**src/rtl/ncl_mult_seq.sv**
```systemverilog
// ncl_mult_seq: dual-rail NCL shift-add multiplier, one multiplier bit per clock,
// with a four-phase Ki/Ko DATA/NULL handshake and a registered dual-rail product.
module ncl_mult_seq #(
    parameter int WA     = 3,
    parameter int WB     = 3,
    parameter int SIGNED = 0
) (
    input  logic            clk,
    input  logic            rst,
    input  logic [WA-1:0]   a_rail1,
    input  logic [WA-1:0]   a_rail0,
    input  logic [WB-1:0]   b_rail1,
    input  logic [WB-1:0]   b_rail0,
    input  logic            Ki,
    output logic [WA+WB-1:0] p_rail1,
    output logic [WA+WB-1:0] p_rail0,
    output logic            Ko,
    output logic            busy,
    output logic            err
);
    localparam int W  = WA + WB;
    localparam int CW = $clog2(WB);
    typedef enum logic [1:0] {IDLE, MUL, DONE} state_t;
    state_t state, state_nx;
    logic [WA-1:0] a_q, a_nx;
    logic [WB-1:0] b_q, b_nx;
    logic [W-1:0]  acc, acc_nx, p1_nx, p0_nx, a_ext, term, sum;
    logic [CW-1:0] cnt, cnt_nx;
    logic          ko_nx, busy_nx, err_nx, illegal, all_data, all_null, last;
    assign illegal  = |(a_rail1 & a_rail0) | |(b_rail1 & b_rail0);
    assign all_data = &(a_rail1 ^ a_rail0) & &(b_rail1 ^ b_rail0);
    assign all_null = ~|(a_rail1 | a_rail0) & ~|(b_rail1 | b_rail0);
    assign a_ext    = {{WB{(SIGNED != 0) && a_q[WA-1]}}, a_q};
    assign term     = a_ext << cnt;
    assign last     = cnt == CW'(WB - 1);
    // The MSB of a two's-complement multiplier carries negative weight.
    assign sum      = !b_q[cnt] ? acc : ((SIGNED != 0) && last) ? acc - term : acc + term;
    always_comb begin
        state_nx = state;
        a_nx     = a_q;
        b_nx     = b_q;
        acc_nx   = acc;
        cnt_nx   = cnt;
        p1_nx    = p_rail1;
        p0_nx    = p_rail0;
        ko_nx    = Ko;
        busy_nx  = busy;
        err_nx   = err;
        case (state)
            IDLE: begin
                if (illegal) begin
                    err_nx = 1'b1;
                end else if (all_data && Ki) begin
                    a_nx     = a_rail1;
                    b_nx     = b_rail1;
                    acc_nx   = '0;
                    cnt_nx   = '0;
                    ko_nx    = 1'b0;
                    busy_nx  = 1'b1;
                    state_nx = MUL;
                end
            end
            MUL: begin
                acc_nx = sum;
                cnt_nx = cnt + 1'b1;
                if (last) begin
                    p1_nx    = sum;
                    p0_nx    = ~sum;
                    busy_nx  = 1'b0;
                    state_nx = DONE;
                end
            end
            DONE: begin
                if (!Ki && all_null) begin
                    p1_nx    = '0;
                    p0_nx    = '0;
                    ko_nx    = 1'b1;
                    state_nx = IDLE;
                end
            end
            default: state_nx = IDLE;
        endcase
    end
    always_ff @(posedge clk) begin
        if (rst) begin
            state   <= IDLE;
            a_q     <= '0;
            b_q     <= '0;
            acc     <= '0;
            cnt     <= '0;
            p_rail1 <= '0;
            p_rail0 <= '0;
            Ko      <= 1'b1;
            busy    <= 1'b0;
            err     <= 1'b0;
        end else begin
            state   <= state_nx;
            a_q     <= a_nx;
            b_q     <= b_nx;
            acc     <= acc_nx;
            cnt     <= cnt_nx;
            p_rail1 <= p1_nx;
            p_rail0 <= p0_nx;
            Ko      <= ko_nx;
            busy    <= busy_nx;
            err     <= err_nx;
        end
    end
endmodule

```
**config.mk**
```make
export PLATFORM = ihp-sg13g2
export DESIGN_NAME = ncl_mult_seq
export DESIGN_NICKNAME = d
export VERILOG_FILES = /design/src/rtl/ncl_mult_seq.sv
export SDC_FILE = /design/constraint.sdc
export NUM_CORES = 1
export LEC_CHECK = 0
export BUFFER_PORTS_ARGS = -buffer_cell sg13g2_buf_2
export CORE_UTILIZATION = 60
export CTS_CLUSTER_SIZE = 8
export DETAILED_ROUTE_END_ITERATION = 10
export GPL_ROUTABILITY_DRIVEN = 0
export PLACE_DENSITY = 0.88
export SETUP_SLACK_MARGIN = 0.3
export SLEW_MARGIN = 10
export SYNTH_ARGS = -nofsm -noshare
export SYNTH_HDL_FRONTEND = slang
export SYNTH_SLANG_ARGS = --single-unit
```
**constraint.sdc**
```tcl
create_clock -name clk -period 2.55 [get_ports clk]
set_clock_uncertainty 0.2 [all_clocks]
set_input_delay 0.6375 -clock clk [delete_from_list [all_inputs] [get_ports clk]]
set_output_delay 0.6375 -clock clk [all_outputs]
set_load 0.01 [all_outputs]
```
==> impl_metrics.csv, run 1 <==
group,metric,value,unit
power,leakagePower,115,nW
cts,root_buffer,"buf_4",
floorplan,rows,20,
timing,fin_tns_setup,0,ns
cts,cts_made_buffers,9,
timing,setup_viol,0,
timing,rsz0062_at_grt,"no",
yosys,synth_top_area_share,42.2,%
hold_path,min-delay-start,"p_rail0[2]",
drt,vias,1920,
floorplan,io_pins,30,
yosys,ys_types,33,
drt,final_antenna_net_count,0,
critical_path,timing.rr.start,"cnt[0]",
timing,worst_pin_slew,0.488,ns
layout,final_nets,330,
floorplan,die_area,0.0126,mm^2
critical_path,critPathLaunchType,"flop",
cts,postCtsSetupRepairBufs,0,
hold_path,hold_class,"reg -> reg",
yosys,ys_warn_count,1,
timing,fmax,0.516,GHz
critical_path,crit_path_start,"cnt[0]",
timing,period_share,76.0,%
grt,grt_max_degree,9,
drt,wl_per_cell,21.8,um
critical_path,crit_path_end_kind,"flop",
timing,slew_violations,0,
yosys,synth_largest_area_cell,"dfrbpq_1",
placement,hpwl,5.30,mm
layout,num_antenna_cells,0,
hold_path,holdPathStages,2,
power,vdd_drop_max,2360,uV
timing,slew-limit-headroom,80.5,%
grt,grt_remaining_overflow,0,
yosys,synthCells,242,
cts,h-tree-depth,3,
floorplan,die_height,112,um
drt,drc,0,
critical_path,critical_path.max_fanout,8,
placement,dpl_cell_area,0.00406,mm^2
floorplan,die_w,112,um
grt,antenna_found_initial,0,
cts,postCtsHoldBufs,0,
floorplan,n_tap_cell,0,
cts,clkLatencyLatePin,0.22,ns
critical_path,worstPathArrival,1.82,ns
drt,wirelength,6.86,mm
yosys,synth.top_cells.by_area,"dfrbpq_1, a21oi_1, nand2_1",
grt,grt_pass1_vias,1961,
layout,post-route-cell-area,0.00420,mm^2
yosys,yosys_register_bits,31,
flow_run,maxCapViolCount,0,
floorplan,initial_utilization,62.0,%
critical_path,rr_worst_depth,8,
placement,portBuffers,29,
yosys,avgSynthCellArea,14.9,um^2
cts,cts_tree,"done",
cts,cts-resized-gates,0,
drt,drt_first_pass_iters,4,
grt,grtUsageTotal,8.09,%
floorplan,coreArea,0.00581,mm^2
grt,grt_pass1_wl,11.3,mm
drt,vias_per_cell,6.11,
layout,area_delta_synth_final,16.6,%
timing,hold_viol,0,
status,status,"complete, no violations",
critical_path,worstPathRequired,2.43,ns
cts,cts_buffer_depth,2,
power,powerDensity,225,mW/mm^2
cts,path_clk_slew,0.04,ns
yosys,netlist_area,0.00360,mm^2
cts,cts.sinks,31,
layout,final_cell_mix,"dfrbpq_1, tiehi, buf_2, nand2_1",
power,p_total,0.000946,W
yosys,seq_area_frac_synth,42.2,%
drt,initialDrtViolationCount,123,
layout,layout-drive-gt1-share,14.6,%
critical_path,crit_type,"reg -> reg",
timing,drv_fanout,0,
timing,min_period,1.94,ns
-- final timing paths --
path                      to  slack, ns
hold / removal    p_rail0[2]        0.1
setup / recovery      acc[5]       0.61
setup reg to reg      acc[5]       0.61
hold reg to reg   p_rail0[2]        0.1
-- worst max-delay path: stages (launching register included) --
cell      delay, ns
dfrbpq_1       0.25
buf_1          0.21
mux2_1         0.21
mux2_2         0.20
a21o_1         0.14
o21ai_1        0.17
a21oi_2        0.13
mux2_1         0.16
a221oi_1       0.13
-- kinds of logic (layout without fill, tap and decap cells) --
kind of cell	Yosys count	count (layout)	synth area share [%]
and+or+nand+nor	120	120	29.8
AOI/OAI and AO/OA	60	60	17.3
DFF	31	31	42.2
buffers and inverters	17	59	4.13
muxes	11	11	5.60
xor gates and xnor gates	2	2	0.807
other	1	31	0.202
-- per-stage QoR --
stage / hold WS [ns] / std cells / setup WS (ns) / util [%]
final: 0.0967 / 314 / 0.611 / 72.3
after global placement: 0.0756 / 304 / 0.412 / 69.9
after global routing: 0.114 / 314 / 0.456 / 72.3
after CTS: 0.0959 / 314 / 0.641 / 72.3
after floorplan: 0.0777 / 272 / 0.656 / -
after detailed placement: 0.0860 / 304 / 0.409 / 69.9
-- synth_stat cells (all sizes together) --
cell type	number
a21o	5
a21oi	25
a221oi	5
a22oi	9
and2	7
and3	2
buf	8
dfrbpq	31
inv	9
mux2	11
nand2	28
nand2b	5
nand3	20
nand3b	4
nand4	5
nor2	22
nor2b	9
nor3	7
nor4	5
o21ai	16
or2	3
or3	2
or4	1
tiehi	1
xnor2	1
xor2	1
-- per-layer routing --
metal	part of all wire [%]	track usage [%]	vias to the layer above	routed length, um
Metal5	0	0	-	0
Metal4	3.8	0.153	0	258
Metal3	41	12.0	42	2850
Metal2	55	21.4	871	3750
Metal1	-	-	1007	-
-- where the power goes --
part / switching (W) / internal, W / total, W
Sequential: 0.00000257 / 0.000661 / 0.000664
Clock: 0.000110 / 0.000130 / 0.000240
Combinational: 0.0000273 / 0.0000149 / 0.0000422
Total: 0.000140 / 0.000806 / 0.000946
-- flip-flops by register name, summed over array words and instances, names as in the netlist --
name     count
state        2
cnt          2
Ko           1
acc          6
p_rail1      6
p_rail0      6
busy         1
a_q          3
err          1
b_q          3
-- cell type report --
class                      instances  area, um^2
clock buffer                       9         131
fill                             291        1610
clock inverter                     1        5.44
sequential                        31        1520
timing repair buffer              40         343
inverter                           9        49.0
tie                               31         225
multi-input combinational        193        1930
No activity file was read; power rests on OpenSTA's default activity.
==> run 2, diff against run 1 <==
CORE_UTILIZATION = 58   (was 60)
PLACE_DENSITY = 0.86   (was 0.88)
clock period = 1.95 ns   (was 2.55 ns; I/O delays follow)
==> impl_metrics.csv, run 2 (synthesized netlist as in run 1, its figures left out) <==
group,metric,value,unit
layout,nFillCells,247,
layout,final_common_cell,"buf_2",
timing,rsz0062_at_grt,"yes",
timing,fmax,0.612,GHz
floorplan,io_pins,30,
grt,grt_max_degree,9,
timing,min_period,1.64,ns
layout,num_antenna_cells,0,
layout,seq_area,0.00153,mm^2
drt,wirelength,6.93,mm
timing,drv_fanout,0,
floorplan,coreArea,0.00591,mm^2
drt,wl_per_cell,20.6,um
drt,drt_first_pass_iters,4,
critical_path,rrSetupSlack,0.31,ns
timing,worst_pin_slew,0.308,ns
floorplan,die_height,114,um
critical_path,crit_path_end_kind,"flop",
floorplan,rows,20,
hold_path,holdPathStages,2,
layout,final_cell_mix,"buf_2, tiehi, buf_1, dfrbpq_1, nand2_1",
drt,vias,2019,
critical_path,worstPathArrival,1.53,ns
layout,multi_input_area,0.00197,mm^2
critical_path,r2r_end,"p_rail0[3]",
hold_path,min-delay-start,"p_rail0[2]",
cts,root_buffer,"buf_4",
cts,path_clk_slew,0.04,ns
floorplan,initial_utilization,60.9,%
drt,vias_per_cell,5.99,
timing,fin_tns_setup,0,ns
power,p_total,0.00124,W
cts,clkLatencyLatePin,0.22,ns
grt,grt_pass1_vias,1822,
placement,placed_cells,309,
critical_path,crit_path_start,"cnt[0]",
power,powerDensity,280,mW/mm^2
placement,portBuffers,29,
layout,layoutNonFillerInstCount,337,
critical_path,worstPathRequired,1.85,ns
timing,setup_viol,0,
flow_run,maxCapViolCount,0,
cts,cts.sinks,31,
power,leakagePower,119,nW
hold_path,hold_class,"reg -> reg",
cts,cts_tree,"done",
hold_path,whs_endpoint,"p_rail0[2]",
grt,grtUsageTotal,7.62,%
timing,slew_violations,0,
layout,final_nets,353,
layout,reg_top3,"acc x6, p_rail0 x6, p_rail1 x6",
critical_path,rr_worst_depth,7,
placement,hpwl,5.38,mm
critical_path,critPathLaunchType,"flop",
critical_path,critical_path.max_fanout,7,
critical_path,crit_type,"reg -> reg",
cts,h-tree-depth,3,
drt,drc,0,
layout,layout-drive-gt1-share,19.3,%
layout,area_delta_synth_final,23.1,%
drt,final_antenna_net_count,0,
floorplan,n_tap_cell,0,
drt,initialDrtViolationCount,103,
grt,grt_remaining_overflow,0,
grt,grt_pass1_wl,11.0,mm
timing,hold_viol,0,
timing,period_share,83.9,%
floorplan,die_area,0.0129,mm^2
grt,antenna_found_initial,0,
timing,slew-limit-headroom,87.7,%
power,vdd_drop_max,2570,uV
cts,cts_buffer_depth,2,
critical_path,timing.rr.start,"cnt[0]",
floorplan,die_w,114,um
status,status,"complete, no violations",
cts,cts_made_buffers,9,
run 2: worst max-delay path by stage:
stage,to,slack (ns)
after floorplan,acc[5],0.21
after global placement,p_rail0[4],0.07
after detailed placement,p_rail0[4],0.02
after CTS,acc[5],0.30
after global routing,p_rail0[3],0.23
final,p_rail0[3],0.31
run 2: layer usage:
layer	wire [um]	vias up	global-route usage [%]
Metal5	0	-	0
Metal4	391	0	0
Metal3	2760	79	10.7
Metal2	3780	885	21.0
Metal1	-	1055	-
run 2: area by class of cell:
type,instances,area share (%)
Clock buffer,9,2.95
Inverter,9,1.11
Tie cell,31,5.08
Sequential cell,31,34.4
Multi-Input combinational cell,193,44.6
Timing Repair Buffer,63,11.8
Clock inverter,1,0.123
run 2: where the power goes:
| part | switching [W] | internal [W] | total (W) |
|---|---|---|---|
| sequential | 0.00000317 | 0.000865 | 0.000868 |
| combinational | 0.0000381 | 0.0000217 | 0.0000598 |
| clock | 0.000141 | 0.000170 | 0.000311 |
| total | 0.000182 | 0.00106 | 0.00124 |
run 2: metrics by stage:
step                      setup slack [ns]  hold WS, ns  cell area (um^2)  utilization [%]
final                                0.315       0.0890              4430             74.9
after global routing                 0.232        0.110              4430             74.9
after CTS                            0.304       0.0947              4270             72.2
after detailed placement            0.0170       0.0842              4110             69.4
after global placement              0.0662       0.0804              4110             69.4
after floorplan                      0.212       0.0777              3820                -
run 2: worst max-delay path, cell delays in order (launching register included):
cell and delay (ns):
dfrbpq_2 0.22, mux2_2 0.21, o21ai_1 0.15, a21o_1 0.15
a21oi_2 0.07, o21ai_1 0.19, xor2_1 0.20, a21o_1 0.13
run 2: repair_timing:
| item | CTS | global route |
|---|---|---|
| hold buffers | 0 | 0 |
| setup endpoints to repair | 9 | 23 |
| gates resized for setup | 2 | 14 |
| gates cloned | 0 | 0 |
| pin swaps | 2 | 15 |
| setup buffers | 2 | 16 |
==> run 3, diff against run 2 <==
CORE_UTILIZATION = 52   (was 58)
PLACE_DENSITY = 0.81   (was 0.86)
clock period = 1.4 ns   (was 1.95 ns; I/O delays follow)
==> impl_metrics.csv, run 3 (synthesized netlist as in run 1, its figures left out) <==
group,metric,value,unit
status,status,"complete, but fails checks",
status,violations,"negative setup slack",
critical_path,critical_path.max_fanout,6,
critical_path,crit_slowest_cell,"dfrbpq_2",
drt,wirelength,11.5,mm
timing,rsz0062_at_grt,"yes",
grt,grtUsageTotal,9.15,%
timing,min_period,1.69,ns
timing,fmax,0.593,GHz
layout,area_delta_synth_final,50.4,%
drt,drt_first_pass_iters,5,
floorplan,coreArea,0.00655,mm^2
drt,initialDrtViolationCount,261,
layout,layout-drive-gt1-share,25.9,%
cts,clkLatencyLatePin,0.23,ns
floorplan,n_tap_cell,0,
timing,drv_fanout,0,
cts,cts_tree,"done",
critical_path,crit_type,"reg -> reg",
floorplan,die_w,118,um
layout,num_antenna_cells,0,
power,leakagePower,117,nW
layout,multi_input_area,0.00210,mm^2
placement,dpl_cell_area,0.00454,mm^2
critical_path,worstPathArrival,1.57,ns
grt,grt_pass1_wl,14.5,mm
cts,h-tree-depth,3,
timing,worst_pin_slew,0.379,ns
critical_path,path_delay_family,"compound AO/OA/AOI/OAI gates",
cts,cts.sinks,31,
hold_path,hold_class,"reg -> reg",
layout,nFillCells,238,
layout,reg_top3,"acc x6, p_rail0 x6, p_rail1 x6",
cts,path_clk_slew,0.04,ns
cts,cts_buffer_depth,2,
layout,seq_area,0.00153,mm^2
power,vdd_drop_max,6260,uV
timing,hold_viol,0,
placement,hpwl,6.05,mm
floorplan,io_pins,30,
grt,grt_remaining_overflow,0,
power,powerDensity,352,mW/mm^2
floorplan,die_area,0.0140,mm^2
critical_path,worstPathRequired,1.28,ns
drt,final_antenna_net_count,0,
timing,slew_violations,0,
layout,final_cell_mix,"buf_1, buf_2, tiehi, dfrbpq_1, nand3_1",
grt,grt_max_degree,9,
cts,cts_made_buffers,9,
critical_path,critPathBufInv,1,
drt,vias_per_cell,6.52,
drt,wl_per_cell,28.0,um
placement,portBuffers,29,
grt,grt_pass1_vias,2380,
critical_path,cpPeakStageDelay,0.23,ns
timing,fin_hold_ws,0.105,ns
flow_run,maxCapViolCount,0,
drt,vias,2675,
timing,slew-limit-headroom,84.9,%
layout,final_nets,420,
grt,antenna_found_initial,0,
cts,postCtsHoldBufs,0,
critical_path,critPathLaunchType,"flop",
timing,period_share,120,%
timing,setup_viol,27,
floorplan,rows,21,
critical_path,crit_path_end_kind,"flop",
timing,fin_tns_setup,-3.95,ns
cts,root_buffer,"buf_4",
floorplan,initial_utilization,54.9,%
drt,drc,0,
layout,post-route-cell-area,0.00541,mm^2
floorplan,die_height,118,um
timing,finalWorstSetupSlack,-0.285,ns
layout,final_common_cell,"buf_1",
critical_path,crit_chain,"and2_1, o21ai_1, a21oi_2, o21ai_1, a21oi_2, buf_2, mux2_1, a221oi_1",
[run 3: cell type report]
class / instances / share of cell area, %
multi-input combinational: 193 / 38.8
timing repair buffer: 130 / 24.6
inverter: 9 / 0.905
clock inverter: 1 / 0.101
clock buffer: 15 / 3.22
tie: 31 / 4.16
sequential: 31 / 28.2
[run 3: repair_timing]
item                       CTS  global route
setup buffers               23            10
gates cloned                 0             0
setup endpoints to repair   30            33
pin swaps                   31            24
resized for setup           31            33
[run 3: report_power, final]
| group | internal, W | total, W | switching, W |
|---|---|---|---|
| logic | 0.0000756 | 0.000150 | 0.0000744 |
| clock network | 0.000286 | 0.000547 | 0.000262 |
| registers | 0.00120 | 0.00121 | 0.00000608 |
| total | 0.00156 | 0.00191 | 0.000342 |
[run 3: final timing paths]
| check | start | to | slack (ns) | depth (start not counted) |
|---|---|---|---|---|
| worst max register to register | cnt[0] | p_rail0[5] | -0.29 | 8 |
| worst max-delay path | cnt[0] | p_rail0[5] | -0.29 | 8 |
| worst min register to register | err | err | 0.10 | 2 |
| worst min-delay path | err | err | 0.10 | 2 |
[run 3: tightest hold or removal path, stage by stage (launching register included)]
cell	delay, ns
dfrbpq_1	0.19
a21oi_1	0.05
nor2_1	0.04
[run 3: through the flow]
stage	util, %	instances	setup WS, ns	total power [W]
2_1_floorplan	-	272	-0.199	0.00126
3_3_place_gp	69.3	361	-0.187	0.00131
3_5_place_dp	69.3	361	-0.263	0.00131
4_1_cts	78.0	400	-0.200	0.00184
5_1_grt	82.6	410	-0.384	0.00195
6_report	82.6	410	-0.285	0.00191
[run 3: layer usage]
layer	up-vias	part of all wire (%)	global-route usage, %	routed length, um
Metal1	1194	-	-	-
Metal2	1230	50	24.9	5770
Metal3	241	35	12.9	4060
Metal4	10	14	0.408	1630
Metal5	-	0.23	0	27
